File: config.mk
export PLATFORM = asap7
export DESIGN_NAME = div_seq_ctrl
export DESIGN_NICKNAME = d
export VERILOG_FILES = /design/src/rtl/div_seq_ctrl.sv
export SDC_FILE = /design/constraint.sdc
export NUM_CORES = 1
export LEC_CHECK = 0
export BUFFER_PORTS_ARGS = -buffer_cell BUFx2_ASAP7_75t_R
export CORE_ASPECT_RATIO = 0.9
export CORE_MARGIN = 0.75
export CORE_UTILIZATION = 45
export CORNER = BC
export CTS_CLUSTER_DIAMETER = 8
export CTS_CLUSTER_SIZE = 25
export DETAILED_ROUTE_END_ITERATION = 8
export PLACE_DENSITY = 0.66
export SLEW_MARGIN = 20
export SYNTH_ARGS = -nofsm -noshare
export SYNTH_HDL_FRONTEND = slang
export SYNTH_SLANG_ARGS = --single-unit
File: constraint.sdc
# times in ps, capacitances in fF
create_clock -name clk -period 248 [get_ports clk]
set_input_delay 74.4 -clock clk [delete_from_list [all_inputs] [get_ports clk]]
set_output_delay 74.4 -clock clk [all_outputs]
set_load 2 [all_outputs]
File: src/rtl/div_seq_ctrl.sv
// Sequential restoring divider: one quotient bit per cycle through a single
// compare/subtract step, results returned with a one-cycle done pulse.
module div_seq_ctrl #(
  parameter int WIDTH = 4
) (
  input  logic             clk,
  input  logic             rst_n,
  input  logic             start,
  input  logic [WIDTH-1:0] dividend,
  input  logic [WIDTH-1:0] divisor,
  output logic             busy,
  output logic             done,
  output logic [WIDTH-1:0] quotient,
  output logic [WIDTH-1:0] remainder,
  output logic             div_by_zero
);

  // state | meaning
  // IDLE  | waiting for start
  // CALC  | one restoring step per cycle, WIDTH cycles
  // DONE  | results valid, done pulse, start ignored
  typedef enum logic [1:0] {
    IDLE = 2'd0,
    CALC = 2'd1,
    DONE = 2'd2
  } state_t;

  localparam int CW = $clog2(WIDTH);
  localparam logic [CW-1:0] CNT_LAST = CW'(WIDTH - 1);

  state_t           state, state_nxt;
  logic [WIDTH-1:0] q_sh;
  logic [WIDTH-1:0] d_reg;
  logic [WIDTH:0]   r_acc;
  logic [CW-1:0]    cnt;

  logic [WIDTH:0]   t;
  logic [WIDTH:0]   r_step;
  logic [WIDTH-1:0] q_step;
  logic             bit_q;

  // A set top accumulator bit would mean the shifted value already exceeds any divisor.
  always_comb begin
    t      = {r_acc[WIDTH-1:0], q_sh[WIDTH-1]};
    bit_q  = r_acc[WIDTH] || (t >= {1'b0, d_reg});
    r_step = bit_q ? (t - {1'b0, d_reg}) : t;
    q_step = {q_sh[WIDTH-2:0], bit_q};
  end

  always_ff @(posedge clk) begin
    if (!rst_n) state <= IDLE;
    else        state <= state_nxt;
  end

  always_comb begin
    state_nxt = state;
    busy      = (state != IDLE);
    done      = (state == DONE);
    case (state)
      IDLE: begin
        if (start) state_nxt = (divisor == '0) ? DONE : CALC;
      end
      CALC: begin
        if (cnt == CNT_LAST) state_nxt = DONE;
      end
      DONE:    state_nxt = IDLE;
      default: state_nxt = IDLE;
    endcase
  end

  always_ff @(posedge clk) begin
    if (!rst_n) begin
      q_sh        <= '0;
      d_reg       <= '0;
      r_acc       <= '0;
      cnt         <= '0;
      quotient    <= '0;
      remainder   <= '0;
      div_by_zero <= 1'b0;
    end else begin
      case (state)
        IDLE: begin
          if (start) begin
            if (divisor != '0) begin
              q_sh  <= dividend;
              d_reg <= divisor;
              r_acc <= '0;
              cnt   <= '0;
            end else begin
              quotient    <= '1;
              remainder   <= dividend;
              div_by_zero <= 1'b1;
            end
          end
        end
        CALC: begin
          q_sh  <= q_step;
          r_acc <= r_step;
          cnt   <= cnt + CW'(1);
          // Results are captured from the final step so they are valid with done.
          if (cnt == CNT_LAST) begin
            quotient    <= q_step;
            remainder   <= r_step[WIDTH-1:0];
            div_by_zero <= 1'b0;
          end
        end
        default: ;
      endcase
    end
  end

endmodule

==> results of run 1 <==
[cell families after synthesis]
logic type,count (synthesis),share of synthesized area
simple gates,50,0.2025
compound gates,57,0.3083
buf+inv,37,0.09928
fa+ha+maj,3,0.02090
xor+xnor,4,0.02939
flops,26,0.3396
[power by group]
part           internal (mW)  switching (mW)  total [mW]
clock network         0.0167          0.0453      0.0620
registers              0.170          0.0115       0.182
logic                 0.0527          0.0527       0.105
[layer usage]
layer	GRT usage	up-vias	share of wire
M4	0.02701	7	0.077
M2	0.1610	846	0.44
M3	0.1352	67	0.47
M1	-	647	-
M7	0	-	0
M6	0	0	0
M5	0.01067	0	0.013
[critical path: stages (launching register included)]
cell and delay (ps):
DFFHQNx1 64, AND2x2 27, BUFx2 15
[cell usage after synthesis, drive strengths merged (2+ instances only)]
master and n:
INV 28, DFFHQN 26, OA211 19, NAND2 17, AO21 16, AND2 11
BUF 9, OR3 7, OA21 6, AND3 5, AOI211 5, NOR2 5
AND4 2, AO221 2, AO31 2, AO32 2, MAJ 2, OAI21 2
OR4 2, XNOR2 2, XOR2 2
[worst paths after layout]
check | startpoint | endpoint | depth (start not counted)
min reg2reg | q_sh[1] | q_sh[1] | 1
min | q_sh[1] | q_sh[1] | 1
max | state[0] | done | 2
max reg2reg | d_reg[1] | remainder[2] | 7
[stage by stage]
step                  util  worst slack [ps]  cell area [sq um]
floorplan                -             31.31              22.32
global placement    0.5164             12.19              24.76
detailed placement  0.5164             9.779              24.76
CTS                 0.5210             30.03              24.98
global route        0.5210             26.75              24.98
finish              0.5210             30.00              24.98
[layout make-up]
class / instances / area (sq um)
fill: 261 / 22.96
clock buffer: 3 / 0.2187
inverter: 28 / 1.283
tap: 48 / 1.400
sequential: 26 / 7.582
multi-input combinational: 114 / 12.52
timing repair buffer: 26 / 1.968
==> impl_metrics.tcl, run 1 <==
set metrics [dict create \
    status "completed" \
    regMostFlops "r_acc" \
    power_mw 0.3492 \
    arrival_ps 144 \
    finClkSkew_ps 3.285 \
    synth_area_leaders "DFFHQNx1 (34%), OA211x2 (9.9%), NAND2x1 (6.7%)" \
    viasPerCell 6.396 \
    antenna_left 0 \
    layout_min_cycle_time_ps 218.0 \
    io_buffers 21 \
    boundaryPins 22 \
    slew_viol_final 0 \
    firstDrtPassIters 4 \
    rows 24 \
    clk_pin_slew_ps 31 \
    chipHeight_um 8.182 \
    layout_common_cells "INVx1 (27), DFFHQNx1 (26), BUFx2 (24), OA211x2 (19), NAND2x1 (17)" \
    cts_root_buf "BUFx2" \
    nets 211 \
    dp.cells 242 \
    cts.sink_count 26 \
    critPathMaxFanout 7 \
    synth.largest_area_cell "DFFHQNx1" \
    start_kind "register" \
    layout_commonest_cell "INVx1" \
    place_hpwl_um 304.4 \
    syn2layout_area_growth_pct 11.89 \
    syn_area_per_cell_sq_um 0.1261 \
    ir_drop_mv 3.709 \
    synth_ff_type "DFFHQNx1" \
    drv_cap 0 \
    grt_usage 0.06903 \
    drc 0 \
    power_density_nw_per_um2 13980 \
    postCtsSetupBuffers 0 \
    grt_pass1_wl_um 641 \
    fmax_mhz 4587 \
    m2Wirelength_um 169 \
    cts_made_buffers 3 \
    clk_latency_ps 37 \
    endpoint_kind "output port" \
    dieArea_sq_um 73.02 \
    required_ps 174 \
    gp_congestion 0.5331 \
    tightest_slew_ps 65.48 \
    worstSetupPathType "reg2out" \
    maxSlewHeadroom 0.7954 \
    synthCells 177 \
    wl_m4_um 30 \
    syn-num-nets 189 \
    rsz0062_at_grt "no" \
    wl_per_cell_um 1.584 \
    n_antenna_cell 0 \
    setup_viol 0 \
    synth_top_area_share 0.3396 \
    start_util 0.4656 \
    core_sq_um 47.94 \
    holdWs_ps 44.09 \
    hold_viol 0 \
    dieWidth_um 8.924 \
    largest_reg_flops 5 \
    vias 1567 \
    grt_pass1_vias 1479 \
    cts_max_level 1 \
    clock_path_buffers 2 \
    cts-resized-gates 0 \
    synth_seq_area_share 0.3396 \
    min_path_type "reg2reg" \
    fin_crit_sh 0.8790 \
    instances_no_fill 245 \
    ys_ff_latch 26 \
    synth_cell_types 33 \
    cts_tree "built" \
    leakagePower_nw 15.05 \
    wl_um 388 \
    async_reset_ff_frac 0 \
    grt-ovfl-total 0 \
    drtIter0Drc 27 \
    setup_tns_ps 0 \
    cts_hold_buffers 0 \
    rrSetupSlack_ps 41 \
    yosysWarnings 1 \
    grt_max_degree 22 \
    layout-drive-gt1-share 0.3858 \
    dr_wl_m3_um 183 \
    synth.cell_area_sq_um 22.32 \
]
(Power assumes the default switching activity.)
==> run 2, diff against run 1 <==
PLACE_DENSITY = 0.69   (was 0.66)
clock period = 200 ps   (was 248 ps; I/O delays follow)
==> run 2 against run 1 <==
Critical path depth increased by 6. First-iteration DRC count grew to 2.6 times the previous value. Final cell count grew 6.1%. Die area did not move. Worst setup slack got worse by 30 ps. Routed wire length increased by 4.9%. Flip-flop and latch count is the same. Sequential share of layout area fell by 1.5 points. Largest power group unchanged. Highest routed layer unchanged.
==> impl_metrics.tcl, run 2 (synthesized netlist as in run 1, its figures left out) <==
set metrics [dict create \
    status "completed" \
    drv_cap 0 \
    grt_pass1_wl_um 687 \
    core_sq_um 47.94 \
    hold_end "d_reg[3]" \
    wl_m4_um 33 \
    rrSetupSlack_ps 0.5 \
    fin_area_sq_um 26.46 \
    wl_per_cell_um 1.565 \
    cts_root_buf "BUFx2" \
    min_path_type "in2reg" \
    nets 225 \
    viasPerCell 6.400 \
    reg2reg_depth 8 \
    drc 0 \
    setup_viol 0 \
    grt-ovfl-total 0 \
    placed_area_sq_um 25.72 \
    worst_slack_ps 0.4569 \
    clock_path_buffers 2 \
    boundaryPins 22 \
    place_ws_ps -21.90 \
    largest_reg_flops 5 \
    utilization 0.5520 \
    rsz0062_at_grt "yes" \
    rows 24 \
    syn2layout_area_growth_pct 18.55 \
    setup_tns_ps 0 \
    dieWidth_um 8.924 \
    slew_viol_final 0 \
    dp.cells 252 \
    ir_drop_mv 3.949 \
    cts.sink_count 26 \
    leakagePower_nw 17.09 \
    start_kind "register" \
    dr_wl_m3_um 201 \
    n_antenna_cell 0 \
    maxSlewHeadroom 0.8136 \
    grt_pass1_vias 1601 \
    regMostFlops "r_acc" \
    worstSetupPathType "reg2reg" \
    cts_tree "built" \
    critPathMaxFanout 2 \
    layout_min_cycle_time_ps 199.5 \
    clk_pin_slew_ps 32 \
    hold_viol 0 \
    io_buffers 21 \
    finClkSkew_ps 3.924 \
    min_from "divisor[3]" \
    ff_latch_area_sq_um 7.625 \
    fin_crit_sh 0.9977 \
    min_path_cells 2 \
    fmax_mhz 5011 \
    required_ps 229 \
    start_util 0.4656 \
    clk_latency_ps 38 \
    layout_common_cells "INVx1 (25), BUFx2 (25), DFFHQNx1 (23), OA211x2 (19), BUFx3 (18)" \
    arrival_ps 229 \
    drtIter0Drc 69 \
    place_hpwl_um 316.5 \
    power_density_nw_per_um2 17180 \
    grt_max_degree 22 \
    tightest_slew_ps 59.64 \
    firstDrtPassIters 3 \
    endpoint_kind "register" \
    instances_no_fill 260 \
    cts_max_level 1 \
    wl_um 407 \
    timing.rr.start "d_reg[0]" \
    nFillCells 243 \
    antenna_left 0 \
    layout-drive-gt1-share 0.4528 \
    m2Wirelength_um 161 \
    gp_congestion 0.5236 \
    vias 1664 \
    dieArea_sq_um 73.02 \
    multi_input_comb_area_sq_um 12.58 \
    grt_usage 0.07303 \
    cts_made_buffers 3 \
    chipHeight_um 8.182 \
    r2r_end "remainder[2]" \
]
==> run 2: final cells by class <==
class	count	share of cell area
inverters	28	0.04959
repair buffers	40	0.1229
well taps	48	0.05289
clock buffers	4	0.01102
flip-flops and latches	26	0.2882
multi-input cells	114	0.4755
==> run 2: where the power goes <==
group          total [mW]  internal, mW  switching, mW
clock              0.0864        0.0270         0.0594
combinational       0.146        0.0739         0.0721
sequential          0.222         0.212         0.0104
==> run 2: through the flow <==
stage / power [mW] / hold WS, ps
after floorplan: 0.3479 / 40.96
after global placement: 0.3713 / 42.52
after detailed placement: 0.3728 / 43.08
after CTS: 0.4552 / 40.28
after global routing: 0.4697 / 38.62
final: 0.4545 / 40.75
==> run 2: timing repair <==
item                       CTS  global route
gates resized for setup      2             3
pin swaps                    0             0
setup buffers                3             1
hold buffers                 0             0
setup endpoints to repair    2             3
==> run 2: how the worst max path moves through the flow <==
stage | start | to | slack, ps
floorplan | d_reg[0] | r_acc[4] | -9
detailed placement | divisor[2] | remainder[3] | -22
CTS | d_reg[0] | remainder[2] | 0.5
global placement | divisor[2] | remainder[2] | -19
global route | d_reg[0] | r_acc[4] | -5
finish | d_reg[0] | remainder[2] | 0.5
==> run 2: worst max-delay path, stage by stage (launching register included) <==
cell and delay [ps]:
DFFHQNx2 48, INVx2 8, AND2x4 14, FAx1 23, XNOR2x2 30, XNOR2x2 20
AND2x2 14, AO21x1 15, OA211x2 20
==> run 2: layer usage <==
metal,share of wire,GRT usage,vias up
M7,0,0,-
M4,0.081,0.02414,13
M3,0.49,0.1457,75
M5,0.022,0.01245,0
M2,0.40,0.1699,900
M6,0,0,0
M1,-,-,676
==> run 3, diff against run 2 <==
CORE_MARGIN = 1.5   (was 0.75)
==> run 3 against run 2 <==
Fmax is 0.31% higher. Clock power is 1% higher. Sequential share of layout area is 0.27 points higher. Flip-flop and latch count stayed put. Largest cell class unchanged. Largest power group unchanged. Highest routed layer unchanged.
==> impl_metrics.tcl, run 3 (synthesized netlist as in run 1, its figures left out) <==
set metrics [dict create \
    crit_chain "INVx2 > AND2x4 > FAx1 > MAJx2 > MAJx2 > XOR2x2 > AO32x1 > AND2x2" \
    cts_tree "built" \
    grt_max_degree 22 \
    rsz0062_at_grt "yes" \
    nets 223 \
    tightest_slew_ps 60.01 \
    drc 0 \
    start_kind "register" \
    netSwitchingFraction 0.3214 \
    drtIter0Drc 36 \
    dieWidth_um 10.42 \
    netSwitchingPower_mw 0.1462 \
    cts_made_buffers 3 \
    timing.rr.start "d_reg[0]" \
    gp_congestion 0.5151 \
    layout_commonest_cell "INVx1" \
    critPathMaxFanout 2 \
    grt_usage 0.05322 \
    grt_use_m2 0.1147 \
    boundaryPins 22 \
    dieArea_sq_um 100.9 \
    syn2layout_area_growth_pct 17.44 \
    ir_drop_mv 3.432 \
    grt_pass1_wl_um 702 \
    layout_min_cycle_time_ps 198.9 \
    io_buffers 21 \
    fin_area_sq_um 26.21 \
    p_int_mw 0.3085 \
    clk_latency_ps 38 \
    m4_usage 0.02404 \
    fmax_mhz 5027 \
    status "completed" \
    viasPerCell 6.298 \
    clock_path_buffers 2 \
    vias 1625 \
    leakagePower_nw 16.69 \
    endpoint_kind "register" \
    maxSlewHeadroom 0.8125 \
    holdWs_ps 40.56 \
    regMostFlops "r_acc" \
    wl_per_cell_um 1.624 \
    min_path_type "in2reg" \
    rows 24 \
    finClkSkew_ps 3.242 \
    hold_viol 0 \
    layout_common_cells "INVx1 (26), BUFx2 (24), DFFHQNx1 (23), OA211x2 (19)" \
    cts_max_level 1 \
    comb_power_share 0.319 \
    start_util 0.4656 \
    cts_root_buf "BUFx2" \
    worstSetupPathType "reg2reg" \
    layout-drive-gt1-share 0.4429 \
    clk_pin_slew_ps 33 \
    crit_start "d_reg[0]" \
    place_hpwl_um 336.2 \
    power_density_nw_per_um2 17340 \
    m3_usage 0.1087 \
    cts.sink_count 26 \
    slew_viol_final 0 \
    firstDrtPassIters 3 \
    wl_um 419 \
    antenna_left 0 \
    cpMostUsedCell "MAJx2" \
    grt-ovfl-total 0 \
    setup_viol 0 \
    min_from "divisor[3]" \
    grt_pass1_vias 1521 \
    drv_cap 0 \
    required_ps 231 \
    largest_reg_flops 5 \
    core_sq_um 47.94 \
    cpPeakStageDelay_ps 49 \
    rrSetupSlack_ps 1 \
    crit_slowest_cell "DFFHQNx2" \
    n_antenna_cell 0 \
    placed_area_sq_um 25.72 \
    chipHeight_um 9.682 \
    clkPwrFrac 0.193 \
    arrival_ps 230 \
    gr-max-usage-layer "M2" \
    p_seq_frac 0.489 \
    fin_crit_sh 0.9946 \
]
[run 3: metal layers]
metal | share of wire | vias to the layer above | wire, um
M7 | 0 | - | 0
M6 | 0 | 0 | 0
M5 | 0.017 | 0 | 7
M4 | 0.079 | 6 | 33
M3 | 0.48 | 67 | 202
M2 | 0.42 | 879 | 176
M1 | - | 673 | -
[run 3: worst paths after layout]
path,cells past startpoint,endpoint
setup / recovery,8,r_acc[4]
hold / removal,2,d_reg[3]
setup reg to reg,8,r_acc[4]
hold reg to reg,1,q_sh[1]
[run 3: timing repair]
item,CTS,global route
setup endpoints to repair,2,2
endpoints found under the hold margin,0,0
resized for setup,2,0
setup buffers,2,0
hold buffers,0,0
[run 3: power groups by stage]
stage	Combinational (mW)	Clock, mW	Sequential [mW]
2_1_floorplan	0.120	0	0.228
3_3_place_gp	0.141	0	0.230
3_5_place_dp	0.142	0	0.231
4_1_cts	0.145	0.0885	0.222
5_1_grt	0.151	0.0928	0.223
6_report	0.145	0.0876	0.222
[run 3: area by class of cell]
type	instances	area [sq um]
fillers	282	21.72
multi-input cells	114	12.58
flip-flops and latches	26	7.625
repair buffers	38	3.018
well taps	48	1.400
inverters	28	1.298
clock buffers	3	0.2187
clock inverters	1	0.07290
[run 3: worst max-delay path: cells and delay by family, from the launching register on]
kind / cells / cell delay [ps]
fa+ha+maj: 3 / 64
buf+inv: 1 / 9
flops: 1 / 49
compound gates: 1 / 17
simple gates: 2 / 29
xor+xnor: 1 / 23
[run 3: through the flow]
stage	setup WS, ps	util	setup TNS (ps)	power (mW)	instances
finish	1.080	0.5468	0	0.4547	258
floorplan	-8.748	-	-18.76	0.3479	177
detailed placement	-22.10	0.5365	-251.8	0.3729	252
global placement	-19.51	0.5365	-201.4	0.3712	252
global route	-3.419	0.5468	-6.579	0.4675	258
CTS	2.348	0.5468	0	0.4558	258
